## src/rtl/heater_pkg.sv

```systemverilog
// Shared types and constants for the heater lane error monitor.
// The SETTLE default matches the lane delay/check pipeline depth, so the
// blanking window covers the worst-case refill of every lane.
package heater_pkg;

  // Monitor sequencing states.
  typedef enum logic [1:0] {
    CLEARING = 2'd0,
    SETTLE   = 2'd1,
    ARMED    = 2'd2
  } state_t;

  // Blanking length shared with the lane pipeline depth.
  localparam int SETTLE_CYCLES_DEFAULT = 8192;

  // Index width for n items. It is never below 1, so a single-lane build
  // still has a legal one-bit index bus.
  function automatic int idx_w(input int n);
    return (n <= 1) ? 1 : $clog2(n);
  endfunction

endpackage

```

## src/rtl/heater_prio_enc.sv

```systemverilog
// Lowest-set-bit priority encoder.
// Lane 0 has the highest priority. When several lanes fail in the same
// cycle, the lowest index is reported as the first failing lane.
module heater_prio_enc
  import heater_pkg::*;
#(
  parameter  int N_LANES = 16,
  localparam int IDX_W   = idx_w(N_LANES)
) (
  input  logic [N_LANES-1:0] vec,
  output logic [IDX_W-1:0]   idx,
  output logic               valid
);

  // Scan from the top down so that the last (lowest) set bit wins.
  always_comb begin
    idx   = '0;
    valid = |vec;
    for (int i = N_LANES - 1; i >= 0; i--) begin
      if (vec[i]) begin
        idx = IDX_W'(i);
      end
    end
  end

endmodule

```

## src/rtl/heater_err_monitor.sv

```systemverilog
// Heater lane error monitor.
// Drives err_clear to the lane checkers and then blanks their error outputs
// while the pipelines refill. After that it arms. While armed it latches
// sticky per-lane flags, records the first failing lane, counts error cycles
// (saturating) and raises one alarm.
//
// The lane errors are registered once into err_q. Every status update uses
// err_q, so a lane error seen before edge k reaches the status outputs at
// edge k+1.
// clear_req works in any state. It restarts the clear/settle sequence and
// wipes all status, and it takes priority over any error in the same cycle.
// The state output is a debug view of the sequencer.
module heater_err_monitor
  import heater_pkg::*;
#(
  parameter  int N_LANES       = 16,
  parameter  int CLR_CYCLES    = 4,
  parameter  int SETTLE_CYCLES = SETTLE_CYCLES_DEFAULT,
  parameter  int CNT_W         = 16,
  localparam int IDX_W         = idx_w(N_LANES)
) (
  input  logic               clk,
  input  logic               reset,
  input  logic [N_LANES-1:0] lane_error,
  input  logic               clear_req,
  output logic               err_clear,
  output logic               armed,
  output logic [N_LANES-1:0] sticky_err,
  output logic               first_valid,
  output logic [IDX_W-1:0]   first_lane,
  output logic [CNT_W-1:0]   err_count,
  output logic               alarm,
  output state_t             state
);

  // The phase counter is shared by CLEARING and SETTLE, so it is sized for
  // the longer of the two.
  localparam int PH_MAX = (CLR_CYCLES > SETTLE_CYCLES) ? CLR_CYCLES : SETTLE_CYCLES;
  localparam int PH_W   = idx_w(PH_MAX);

  localparam logic [PH_W-1:0]  CLR_LAST    = PH_W'(CLR_CYCLES - 1);
  localparam logic [PH_W-1:0]  SETTLE_LAST = PH_W'(SETTLE_CYCLES - 1);
  localparam logic [CNT_W-1:0] CNT_MAX     = {CNT_W{1'b1}};

  logic [PH_W-1:0]    phase;
  logic [N_LANES-1:0] err_q;
  logic [IDX_W-1:0]   enc_idx;
  logic               enc_valid;

  // Register the lane errors every cycle so the status logic never sees
  // raw, unsynchronised lane outputs.
  always_ff @(posedge clk) begin
    if (reset) begin
      err_q <= '0;
    end else begin
      err_q <= lane_error;
    end
  end

  // Lowest failing lane in this cycle's registered error vector.
  heater_prio_enc #(
    .N_LANES (N_LANES)
  ) u_prio_enc (
    .vec   (err_q),
    .idx   (enc_idx),
    .valid (enc_valid)
  );

  // Sequencer: hold clear for CLR_CYCLES, blank for SETTLE_CYCLES, then arm.
  // A clear request restarts the sequence from the beginning.
  always_ff @(posedge clk) begin
    if (reset || clear_req) begin
      state     <= CLEARING;
      phase     <= '0;
      err_clear <= 1'b1;
      armed     <= 1'b0;
    end else begin
      case (state)
        CLEARING: begin
          if (phase == CLR_LAST) begin
            state     <= SETTLE;
            phase     <= '0;
            err_clear <= 1'b0;
          end else begin
            phase <= phase + PH_W'(1);
          end
        end
        SETTLE: begin
          if (phase == SETTLE_LAST) begin
            state <= ARMED;
            phase <= '0;
            armed <= 1'b1;
          end else begin
            phase <= phase + PH_W'(1);
          end
        end
        ARMED: begin
          phase <= '0;
        end
        default: begin
          state     <= CLEARING;
          phase     <= '0;
          err_clear <= 1'b1;
          armed     <= 1'b0;
        end
      endcase
    end
  end

  // Status capture while armed. Outside ARMED every status output holds its
  // value, unless a clear or reset wipes it.
  always_ff @(posedge clk) begin
    if (reset || clear_req) begin
      sticky_err  <= '0;
      first_valid <= 1'b0;
      first_lane  <= '0;
      err_count   <= '0;
      alarm       <= 1'b0;
    end else if (state == ARMED) begin
      sticky_err <= sticky_err | err_q;
      // The first failing lane is recorded once and then frozen.
      if (!first_valid && enc_valid) begin
        first_lane  <= enc_idx;
        first_valid <= 1'b1;
      end
      // The counter saturates at full scale and does not wrap.
      if (|err_q && (err_count != CNT_MAX)) begin
        err_count <= err_count + CNT_W'(1);
      end
      // The alarm follows the new sticky value, so it rises on the same edge
      // as the sticky bit.
      alarm <= |(sticky_err | err_q);
    end
  end

endmodule

```

## config.mk

```make
export PLATFORM = asap7
export DESIGN_NAME = heater_err_monitor
export DESIGN_NICKNAME = d
export VERILOG_FILES = /design/src/rtl/heater_pkg.sv /design/src/rtl/heater_prio_enc.sv /design/src/rtl/heater_err_monitor.sv
export SDC_FILE = /design/constraint.sdc
export NUM_CORES = 1
export LEC_CHECK = 0
export ABC_AREA = 1
export ABC_CLOCK_PERIOD_IN_PS = 284
export BUFFER_PORTS_ARGS = -buffer_cell BUFx2_ASAP7_75t_R
export CORE_ASPECT_RATIO = 1.25
export CORE_MARGIN = 2
export CORE_UTILIZATION = 56
export CORNER = BC
export DETAILED_ROUTE_END_ITERATION = 10
export GPL_ROUTABILITY_DRIVEN = 1
export PLACE_DENSITY = 0.81
export SYNTH_ARGS = -nofsm -noshare
export SYNTH_HDL_FRONTEND = slang
export SYNTH_SLANG_ARGS = --single-unit
```

## constraint.sdc

```tcl
# times in ps, capacitances in fF
create_clock -name clk -period 284 [get_ports clk]
set_input_delay 42.6 -clock clk [delete_from_list [all_inputs] [get_ports clk]]
set_output_delay 42.6 -clock clk [all_outputs]
set_load 1 [all_outputs]
```

==> summary by stage, run 1 <==
Run status
The run finished with clean final reports.

Drt
The remaining number of nets flagged by the antenna check after routing is 0. For this block, the via count after detailed routing is 2,971. The first detailed-routing pass took 4 iterations. The final routed wirelength across all metal layers is 804 um. Dividing the detail-routed via count by the number of cells gives 5.86. The average wire per standard cell is 1.59 um.

In the routed design, unresolved DRC markers number 0. In this run, the number of DRC markers left after iteration 0 of detailed routing was 80.

Pwr
For this design the static power due to leakage is 34.4 nW. The overall power consumption is 0.763 mW. For this design the ratio of total power to cell area is 14,000 mW/mm^2.

The peak ir drop on the vdd network is 3.81 mV.

Synth
For this run, the register share of the synthesized area comes to 0.449. The count of state elements after synthesis is 71. In this run the cell area of the synthesized design comes to 46.1 um^2. The largest area contributor in the synthesized netlist is DFFHQNx1.

The gate count of the mapped netlist is 365. For this run, the number of Yosys warnings is 1. The number of library cell types mapped by synthesis is 29.

The number of nets in the synthesized netlist is 384. The share of Yosys cell area claimed by the top area cell type is 0.449. Each instance of the synthesized netlist takes up on average 0.126 um^2. In the post-synthesis netlist, the biggest area contributors are DFFHQNx1 45%, INVx1 6.5%, AND2x2 6.4%.

STA
The achievable clock frequency is 3.87 GHz. The post-layout minimum cycle time is 259 ps. The total negative setup slack is 0 ps.

Setup repair after global routing left no endpoint under its margin. The share of the clock period used by the worst path is 0.910. The slew at the pin closest to its max-slew limit is 127 ps. The total count of hold-check failures in the final report is 0. The final critical-path setup slack is 25.5 ps. The tightest slew margin relative to the limit is 0.602.

The number of failing setup endpoints in the final timing report is 0. The number of max-slew violations in the final report is 0. The maximum clock skew at final layout is 4.75 ps.

Worst setup path
The required time at the endpoint of the critical path is 323 ps. The critical path class is reg2reg. The worst setup path is launched from a flip-flop.

The source of the critical timing path is state[0]. The endpoint type of the worst setup path is a flip-flop. The worst register-to-register path begins at state[0].

Along the worst path, the maximum fanout reaches 20. STA puts the critical path data arrival time at 297 ps.

Placement
The placed instances occupy a cell area of 52.1 um^2. Detailed placement finished with a half-perimeter wire length of 650 um. The count of input and output buffers is 60. The post-placement setup slack is 28.7 ps. The final RePlAce weighted congestion is 0.550. The total instance count after detailed placement is 490.

Floorplanning
The total number of placement rows is 36. The placeable core region is 78.2 um^2. For this configuration, the core starts out at a cell density of 0.590.

The number of ports placed on the die boundary is 61. The floorplan step defined a die boundary enclosing 171 um^2. The die is 14.1 um tall. The width of the die is 12.1 um.

GRT
The first global-routing pass estimated 1320 um of wire. The total overflow reported by the global router is 0. The pin count of the biggest net entering global routing is 21. The number of global-route vias before repair is 2,930. The total global-route track usage is 0.0595.

Cells and area
In the final layout, the multi-input gates occupy 21.5 um^2. At the end of the flow, the number of nets in the layout was 449. After routing the design area is 54.4 um^2.

The layout-stage area growth over the synthesis result is 17.9%. The layout has 405 filler cells. The ratio of cells with drive above 1 in the final layout is 0.340. Excluding fillers, the count of instances in the completed layout stands at 507. The combined flip-flop and latch cell area is 20.7 um^2. The number of antenna diodes in the final layout is 0.

Clock tree
In this run the post-CTS setup repair buffer count came out at 0. The total clock buffers created by CTS is 9. The library cell used as clock root buffer is BUFx2. The post-CTS clock slew at the launch and capture registers of the worst setup and hold paths is 28 ps. The total clock sinks is 71. The buffer depth of the longest clock path is 2. The clock reaches the later pin of the worst-skew pair after 48 ps. TritonCTS built the clock tree. The deepest level of the CTS H-tree is 3.

Worst hold path
In this run the worst hold path is classified as in2reg. In this run the most critical hold path is launched from lane_error[12].

Run
The tool flagged a number of max-cap violations equal to 0.
==> worst paths after layout <==
| check | end | slack (ps) | cells after the start |
|---|---|---|---|
| setup / recovery | err_count[0] | 25 | 9 |
| hold / removal | err_q[12] | 4 | 2 |
| setup reg to reg | err_count[0] | 25 | 9 |
| hold reg to reg | err_count[14] | 37 | 1 |
==> cell type report <==
type / count / area share
sequential: 71 / 0.380
tap: 72 / 0.0386
clock buffer: 13 / 0.0367
clock inverter: 3 / 0.00536
timing repair buffer: 63 / 0.0849
inverter: 72 / 0.0589
multi-input combinational: 213 / 0.395
==> where the power goes <==
group	internal (mW)	switching, mW	total [mW]
Sequential	0.378	0.00602	0.384
Combinational	0.0195	0.0195	0.0390
Clock	0.192	0.148	0.340
==> metal layers <==
layer	wire [um]	share of wire	up-vias	global-route usage
M7	0	0	-	0
M6	0	0	0	0
M5	37	0.046	0	0.0242
M4	79	0.098	38	0.0337
M3	400	0.50	147	0.125
M2	288	0.36	1505	0.108
M1	-	-	1281	-
==> cells by family (layout without fill, tap and decap cells) <==
family / count (synthesis) / count (layout) / synth area share
compound gates: 70 / 70 / 0.158
xor+xnor: 3 / 3 / 0.0104
buf+inv: 81 / 151 / 0.0856
flops: 71 / 71 / 0.449
simple gates: 140 / 140 / 0.297
==> cells in the mapped netlist <==
cell type / number
BUFx3: 1
NOR2x1: 28
DFFHQNx1: 71
OAI21x1: 7
NAND2x2: 1
AND4x2: 2
AOI21x1: 16
BUFx2: 7
OR4x1: 3
NOR3x1: 1
AOI221x1: 1
AND2x4: 2
NOR2x2: 6
NAND2x1: 29
AOI211x1: 1
XOR2x2: 3
NAND3x2: 1
AND5x1: 3
AND4x1: 8
BUFx6f: 1
INVx1: 69
NAND3x1: 5
AO21x1: 28
AND3x1: 17
AND2x2: 34
OA211x2: 3
INVx3: 1
INVx2: 2
OA21x2: 14
==> metrics by stage <==
step / hold WS (ps) / util
3_5_place_dp: 36.2 / 0.666
5_1_grt: 0.0414 / 0.696
3_3_place_gp: 36.1 / 0.666
2_1_floorplan: 35.1 / -
6_report: 4.14 / 0.696
4_1_cts: 2.37 / 0.695
==> cells in the final DEF, fill, tap and decap left out, types with 2 or more instances in the layout <==
master and instances:
BUFx3 2, OA211x2 3, AND4x1 8, NAND2x1 29
AND5x1 3, AND2x4 2, INVx3 2, AOI21x1 16
NOR2x1 28, OR4x1 3, INVx2 2, AND2x2 34
AND3x1 17, BUFx12 2, BUFx2 70, OAI21x1 7
OA21x2 14, DFFHQNx1 71, AND4x2 2, XOR2x2 3
NAND3x1 5, INVx1 69, AO21x1 28, NOR2x2 6
BUFx24 2
==> state kept, by name, summed over array words and instances (netlist names) <==
signal and flops:
err_count 16, phase 13, armed 1, alarm 1, sticky_err 16, state 2
err_q 16, first_lane 4, err_clear 1, first_valid 1
==> critical path: stages, from the launching register on <==
cell and delay, ps:
DFFHQNx1 55, INVx3 12, NOR2x1 13, INVx2 21
NOR2x2 18, INVx2 9, AOI21x1 57, INVx1 26
NAND2x1 13, AND3x1 18
==> timing repair <==
action / 4_1_cts / 5_1_grt
resized for setup: 0 / 0
endpoints found under the hold margin: 0 / 1
hold buffers: 0 / 1
No activity file was read; power rests on OpenSTA's default activity.
==> run 2: changes to the inputs <==
--- a/config.mk
+++ b/config.mk
@@ -11,10 +11,12 @@
 export CORE_ASPECT_RATIO = 1.25
 export CORE_MARGIN = 2
-export CORE_UTILIZATION = 56
+export CORE_UTILIZATION = 58
 export CORNER = BC
 export DETAILED_ROUTE_END_ITERATION = 10
 export GPL_ROUTABILITY_DRIVEN = 1
-export PLACE_DENSITY = 0.81
+export PLACE_DENSITY = 0.82
 export SYNTH_ARGS = -nofsm -noshare
 export SYNTH_HDL_FRONTEND = slang
+export SYNTH_HIERARCHICAL = 1
+export SYNTH_MINIMUM_KEEP_SIZE = 0
 export SYNTH_SLANG_ARGS = --single-unit
==> constraint.sdc (replaced) <==
# times in ps, capacitances in fF
create_clock -name clk -period 284 [get_ports clk]
set_input_delay 0 -clock clk [delete_from_list [all_inputs] [get_ports clk]]
set_output_delay 0 -clock clk [all_outputs]
set_load 1 [all_outputs]
==> run 2 against run 1 <==
Net effect: worst hold slack better by 2.9 ps; synthesized cell count is 26% higher; global-route usage grew 1.9 points; sequential power about the same; sequential share of layout area fell by 7.8 points; largest cell class unchanged; routed wire length grew 50%; register-to-register slack improved by 39 ps; cell count is 33% higher; clock skew increased by 0.14 ps; combinational power grew 94%; fmax up 18%; critical path type unchanged.
==> summary by stage, run 2 <==
Run status
The run finished with clean final reports.

GRT
For this run, global-route usage on M4 was measured as 0.0312. The number of global-route vias before repair is 4,113. M3 is the most crowded layer. The pin count of the biggest net entering global routing is 24. The total global-route track usage is 0.0788. The M3 demand-to-capacity share in global routing is 0.173.

For this run, global-route usage on M2 was measured as 0.153. The first global-routing pass estimated 1970 um of wire. Global routing finished with a remaining overflow of 0.

Pwr
Summing internal, switching and leakage power gives 0.874 mW. The switching share of total power is 0.229. Summed over all cells, the static leakage comes to 44.0 nW.

The power density over cell area is 12,800 mW/mm^2. The peak ir drop on the vdd network is 5.85 mV. The sequential power share is 0.437. For this design the total switching power over the nets is 0.200 mW. The part of the total power dissipated in the clock network is 0.476. The logic gate share of total power is 0.087. The total internal power is 0.674 mW.

Synth
Counting flops with an async set or reset pin after synthesis yields a share of 0. The largest area contributor in the synthesized netlist is DFFHQNx1. The mapped netlist covers 54.8 um^2.

The most used flip-flop cell after synthesis is DFFHQNx1. For this run, the number of Yosys warnings is 33. The xor and xnor area share after synthesis is 0.0146. Of the total synthesized cell area, the portion taken by AND, OR, NAND and NOR gates is 0.336. The compound-cell area share of the yosys netlist is 0.171. Among all cell types in the netlist, the one instantiated most often is INVx1. Yosys attributes the largest share of cell area to DFFHQNx1 38%, NAND2x1 8.6%, INVx1 7.1%.

The mean instance size in the synthesized netlist is 0.119 um^2. Of the post-synthesis cell area, the dominant cell type holds 0.378. The gate count of the mapped netlist is 460. The adder and majority gate portion of the synthesized area is 0. The number of library cell types mapped by synthesis is 27. Counting flops and latches in the post-synthesis netlist gives 71. The number of nets in the synthesized netlist is 479. By count the netlist is led by 89 x INVx1, 71 x DFFHQNx1, 54 x NAND2x1. The sequential area share after synthesis is 0.378. The main combinational cell family by area after synthesis is simple AND/OR/NAND/NOR gates.

Floorplanning
The die covers 189 um^2. The width of the die is 12.7 um. In this run the count of I/O pins placed on the die edge is 61. In this run the core area contains 39 standard-cell rows. The floorplan step defined a core boundary enclosing 91.0 um^2.

The initial standard-cell utilization of the core is 0.602. The die boundary height is 14.9 um.

Cells and area
The post-route cell area is 68.5 um^2. Leaving out fill and tap cells, the most frequent cells in the layout are 138 x BUFx2, 89 x INVx1, 71 x DFFHQNx1, 54 x NAND2x1, 41 x AND2x2. In the final layout, flip-flops and latches occupy 20.7 um^2. The number of nets in the final layout is 610. The largest registers in the layout are err_count (16), err_q (16), sticky_err (16). The ratio of cells with drive above 1 in the final layout is 0.394. 0 antenna diodes ended up in the layout. The most common cell after layout, fill and taps aside is BUFx2. The layout-stage area growth over the synthesis result is 25.1%. The total of fill cells in the finished design is 429. In the final layout, the multi-input gates occupy 28.5 um^2.

Placement
The placed cell area is 60.7 um^2. The final RePlAce weighted congestion is 0.573. The post-placement setup slack is 72.7 ps.

Input and output buffers added on the ports amount to 60. The post-detailed-placement half-perimeter wirelength is 810 um.

Worst setup path
The critical path starts at err_q[12]. The end point of the critical path is first_lane[0]. The worst register-to-register path begins at err_q[12].

For this run, the slowest stage of the critical path takes 47 ps. At the worst endpoint, the required time is 324 ps. In this run the worst path has a maximum fanout of 9. Among cell families on the critical path, the largest total delay comes from simple AND/OR/NAND/NOR gates. Among all stages on the critical path, the largest delay is contributed by DFFHQNx1.

In this run the critical register-to-register path is captured at first_lane[0]. The critical path class is reg2reg. The setup slack on the worst flop-to-flop path is 64 ps. The most numerous cell type found on the critical path is OR4x1.

The worst setup path is launched from a flip-flop. The worst setup path is captured at a flip-flop. The number of buffers and inverters on the critical path is 1. At the worst endpoint, the arrival time is 260 ps. The critical path goes through INVx1 -> OR4x1 -> OR4x1 -> OR2x2 -> AND3x1 -> NAND2x1 -> OA211x2. For the worst flop-to-flop path, the logic depth is 7.

The critical path runs through a total of 7 cells.

Drt
After detailed routing, the total wire length is 1210 um. The first detailed-routing pass took 3 iterations. Dividing the detail-routed wire length by the instance count gives 1.79 um. For this run, design rule violations remaining after detail routing come to 0. The per-cell via count in the routed design is 6.15.

The remaining number of nets flagged by the antenna check after routing is 0. The via total after detailed routing is 4,145. In this run, the number of DRC markers left after iteration 0 of detailed routing was 99.

STA
The maximum clock skew at final layout is 4.89 ps. In the post-route analysis, the smallest setup slack over all paths is 64.3 ps. Setup repair after global routing left no endpoint under its margin. The total count of hold-check failures in the final report is 0.

The tightest slew margin relative to the limit is 0.669. The total negative setup slack is 0 ps. The minimum hold slack is 7.03 ps.

The slew at the pin closest to its max-slew limit is 106 ps. The number of failing setup endpoints in the final timing report is 0. The share of the clock period used by the worst path is 0.774.

The achievable clock frequency is 4.55 GHz. The number of max-slew violations in the final report is 0. The post-layout minimum cycle time is 220 ps.

Clock tree
CTS saw 71 sinks. The deepest level of the CTS H-tree is 3. Counting along the longest clock path gives a buffer depth of 2. The number of setup buffers added after CTS is 0. The total clock buffers created by CTS is 9. The library cell used as clock root buffer is BUFx2. The clock latency of the later-clocked register in the worst-skew pair is 50 ps.

The post-CTS clock slew at the launch and capture registers of the worst setup and hold paths is 32 ps. TritonCTS built the clock tree.

Run
The number of max-capacitance violations reported is 0.

Worst hold path
The worst hold path class is in2reg.
run 2: cell count changes in the layout (fill, tap and decap cells not counted), moves of 7 or more:
cell     previous run  this run
AND2x2             34        41
AOI21x1            16        25
BUFx2              70       138
INVx1              69        89
NAND2x1            29        54
NAND2x2             1         8
OAI21x1             7        21
OR4x1               3        10
run 2: worst min path at each step:
| stage | startpoint | end | depth (start not counted) |
|---|---|---|---|
| after floorplan | lane_error[0] | err_q[0] | 1 |
| after global placement | lane_error[10] | err_q[10] | 2 |
| after detailed placement | lane_error[12] | err_q[12] | 2 |
| after CTS | lane_error[13] | err_q[13] | 6 |
| after global routing | lane_error[8] | err_q[8] | 6 |
| final | lane_error[8] | err_q[8] | 6 |
run 2: timing repair:
action	in CTS	in global routing
endpoints found under the hold margin	21	0
gates resized for setup	0	0
hold buffers	69	0
run 2: stage by stage:
step                instances   util
floorplan                 460      -
global placement          589  0.667
detailed placement        589  0.667
CTS                       674  0.753
global route              674  0.753
finish                    674  0.753
run 2: power by group through the flow:
stage | registers [mW] | clock network, mW | logic (mW)
global route | 0.382 | 0.426 | 0.0786
detailed placement | 0.396 | 0 | 0.0527
global placement | 0.396 | 0 | 0.0519
floorplan | 0.396 | 0 | 0.0442
finish | 0.382 | 0.416 | 0.0757
CTS | 0.382 | 0.412 | 0.0730
run 2: cell type report:
type / instances / area share
Multi-Input combinational cell: 279 / 0.417
Sequential cell: 71 / 0.302
Timing Repair Buffer: 133 / 0.142
Inverter: 97 / 0.0645
Clock buffer: 14 / 0.0385
Tap cell: 78 / 0.0332
Clock inverter: 2 / 0.00255
run 2: kinds of logic after synthesis:
family	count (synthesis)
AO/OA/AOI/OAI	86
flip-flops	71
XOR/XNOR	5
buffers and inverters	110
AND/OR/NAND/NOR	188
run 2: worst reg2reg max path, stage delays in order, from the launching register on:
cell,delay [ps]
DFFHQNx1,47
INVx1,19
OR4x1,35
OR4x1,29
OR2x2,18
AND3x1,28
NAND2x1,14
OA211x2,21
run 2: routing by layer:
layer  wire, um  up-vias
M1            -     1688
M2          412     2167
M3          647      240
M4          109       50
M5           37        0
M6            0        0
M7            0        -
==> run 3: changes to the inputs <==
Settings changed: ABC_CLOCK_PERIOD_IN_PS 284 to 210.
Clock period 284 ps to 210 ps, I/O delays scaled along.
==> run 3 against run 2 <==
Net effect: sequential power is 35% higher; final area is 1.0% higher; register-to-register slack worse by 57 ps; critical endpoint unchanged.
==> summary by stage, run 3 (synthesis gave the netlist of run 2 again) <==
Run status
The flow ran to the end, and the final reports show no timing, DRC or antenna violations.

Placement
The post-placement setup slack is 3.60 ps. The placed cell area is 61.7 um^2. The count of input and output buffers is 60. Detailed placement ended at an HPWL of 807 um.

At the end of routability-driven placement, the weighted congestion stood at 0.557.

Clock tree
The post-CTS clock slew at the launch and capture registers of the worst setup and hold paths is 31 ps. TritonCTS built the clock tree. The total clock sinks is 71.

The number of setup buffers added after CTS is 0. The clock latency of the later-clocked register in the worst-skew pair is 49 ps. The library cell used as clock root buffer is BUFx2.

The H-tree was split into 3 levels. The buffer depth of the longest clock path is 2. TritonCTS created 9 clock buffers.

Pwr
The peak ir drop on the vdd network is 7.09 mV. The total internal power is 0.855 mW. The sequential power share is 0.462. In this run the static leakage power is 44.8 nW. The logic gate share of total power is 0.095.

For this design the ratio of total power to cell area is 16,200 mW/mm^2. The net switching power figure is 0.264 mW. The share of total power dissipated in the clock network is 0.443. Of the total power, the share spent switching nets is 0.236.

GRT
The total overflow left after global routing is 0. Across every metal layer, demand over resource in global routing totals 0.0780. The first global-routing pass estimated 1960 um of wire. The number of global-route vias before repair is 4,190. The pin count of the biggest net entering global routing is 24.

Drt
The average wire per standard cell is 1.75 um. In the routed design, unresolved DRC markers number 0. The final layout contains routed wiring with a total length of 1200 um.

The per-cell via count in the routed design is 6.07. The iteration-0 DRC count of the detailed router is 105. The remaining number of nets flagged by the antenna check after routing is 0. The via total after detailed routing is 4,163. The first TritonRoute pass finished after 4 iterations.

STA
The total negative setup slack is 0 ps. The number of max-slew violations in the final report is 0. The number of failing setup endpoints in the final timing report is 0.

The post-layout minimum cycle time is 203 ps. Clock skew on the completed layout was measured at 5.41 ps. Hold is met by 7.72 ps. The achievable clock frequency is 4.94 GHz. Setup repair after global routing left no endpoint under its margin.

The tightest slew margin relative to the limit is 0.770. In the post-route analysis, the smallest setup slack over all paths is 7.43 ps. For the pin with the worst max-slew slack, the measured transition is 73.7 ps. The share of the clock period used by the worst path is 0.965. The total count of hold-check failures in the final report was 0.

Floorplanning
The initial utilization of the core area, before any placement, comes to 0.602. The region available for standard cell placement spans 91.0 um^2. The total number of placement rows is 39. The die boundary height is 14.9 um. The width of the die is 12.7 um. Pin placement for this block handled 61 I/O pins.

The die covers 189 um^2.

Worst setup path
The endpoint type of the worst setup path is a flip-flop. The setup slack on the worst flop-to-flop path is 7 ps. The worst setup path is launched from a flip-flop. In this run the worst path has a maximum fanout of 9. The critical path data arrival time is 242 ps. The critical path class is reg2reg.

At the worst endpoint, the required time is 249 ps.

Cells and area
The number of nets in the final layout is 622. In the layout the commonest cells are 138 x BUFx2, 89 x INVx1, 71 x DFFHQNx1, 54 x NAND2x1, 41 x AND2x2. The largest registers in the layout are err_count (16), err_q (16), sticky_err (16). After filler insertion, the fill cell instance count of the layout stands at 446.

Relative to the synthesized area, the layout overhead comes to 26.4%. The number of antenna diodes in the final layout is 0. After routing the design area is 69.2 um^2. The ratio of cells with drive above 1 in the final layout is 0.408. The library cell used most frequently in the layout, excluding fill and tap cells, is BUFx2.

Run
The tool flagged a number of max-cap violations equal to 0.

Worst hold path
The worst hold path class is in2reg.
[run 3: repair_timing]
action	CTS	global route
hold buffers	69	0
hold endpoints to repair	21	0
endpoints found under the setup margin	1	0
resized for setup	1	0
[run 3: layout make-up]
type,instances,area (um^2),area share
multi-input combinational,279,28.6,0.413
sequential,71,20.7,0.299
inverter,97,4.42,0.0638
timing repair buffer,145,10.8,0.156
clock inverter,3,0.262,0.00379
clock buffer,13,2.20,0.0318
tap,78,2.27,0.0329
[run 3: power groups by stage]
stage          logic, mW  clock network, mW  registers (mW)
2_1_floorplan     0.0597                  0           0.536
3_3_place_gp      0.0748                  0           0.536
3_5_place_dp      0.0757                  0           0.536
4_1_cts            0.103              0.495           0.516
5_1_grt            0.111              0.514           0.517
6_report           0.107              0.495           0.517
[run 3: stage by stage]
| stage | util | std cells | power (mW) |
|---|---|---|---|
| after floorplan | - | 460 | 0.595 |
| after global routing | 0.761 | 686 | 1.14 |
| after CTS | 0.761 | 686 | 1.11 |
| after detailed placement | 0.678 | 601 | 0.612 |
| final | 0.761 | 686 | 1.12 |
| after global placement | 0.678 | 601 | 0.611 |
[run 3: worst paths after layout]
kind	end	cells after the start	from
setup / recovery	first_lane[0]	7	err_q[14]
hold / removal	err_q[9]	6	lane_error[9]
setup reg to reg	first_lane[0]	7	err_q[14]
hold reg to reg	err_clear	1	err_clear
[run 3: layer usage]
layer	GRT usage	vias to the layer above	wire length [um]
M3	0.166	227	614
M4	0.0333	54	122
M1	-	1712	-
M7	0	-	0
M5	0.0288	0	51
M6	0	0	0
M2	0.150	2170	409
[run 3: critical path: stages, from the launching register on]
cell      delay [ps]
DFFHQNx1          46
INVx1             16
OR4x1             33
OR4x1             28
OR2x2             18
AND3x2            22
NAND2x1           10
OA211x2           20
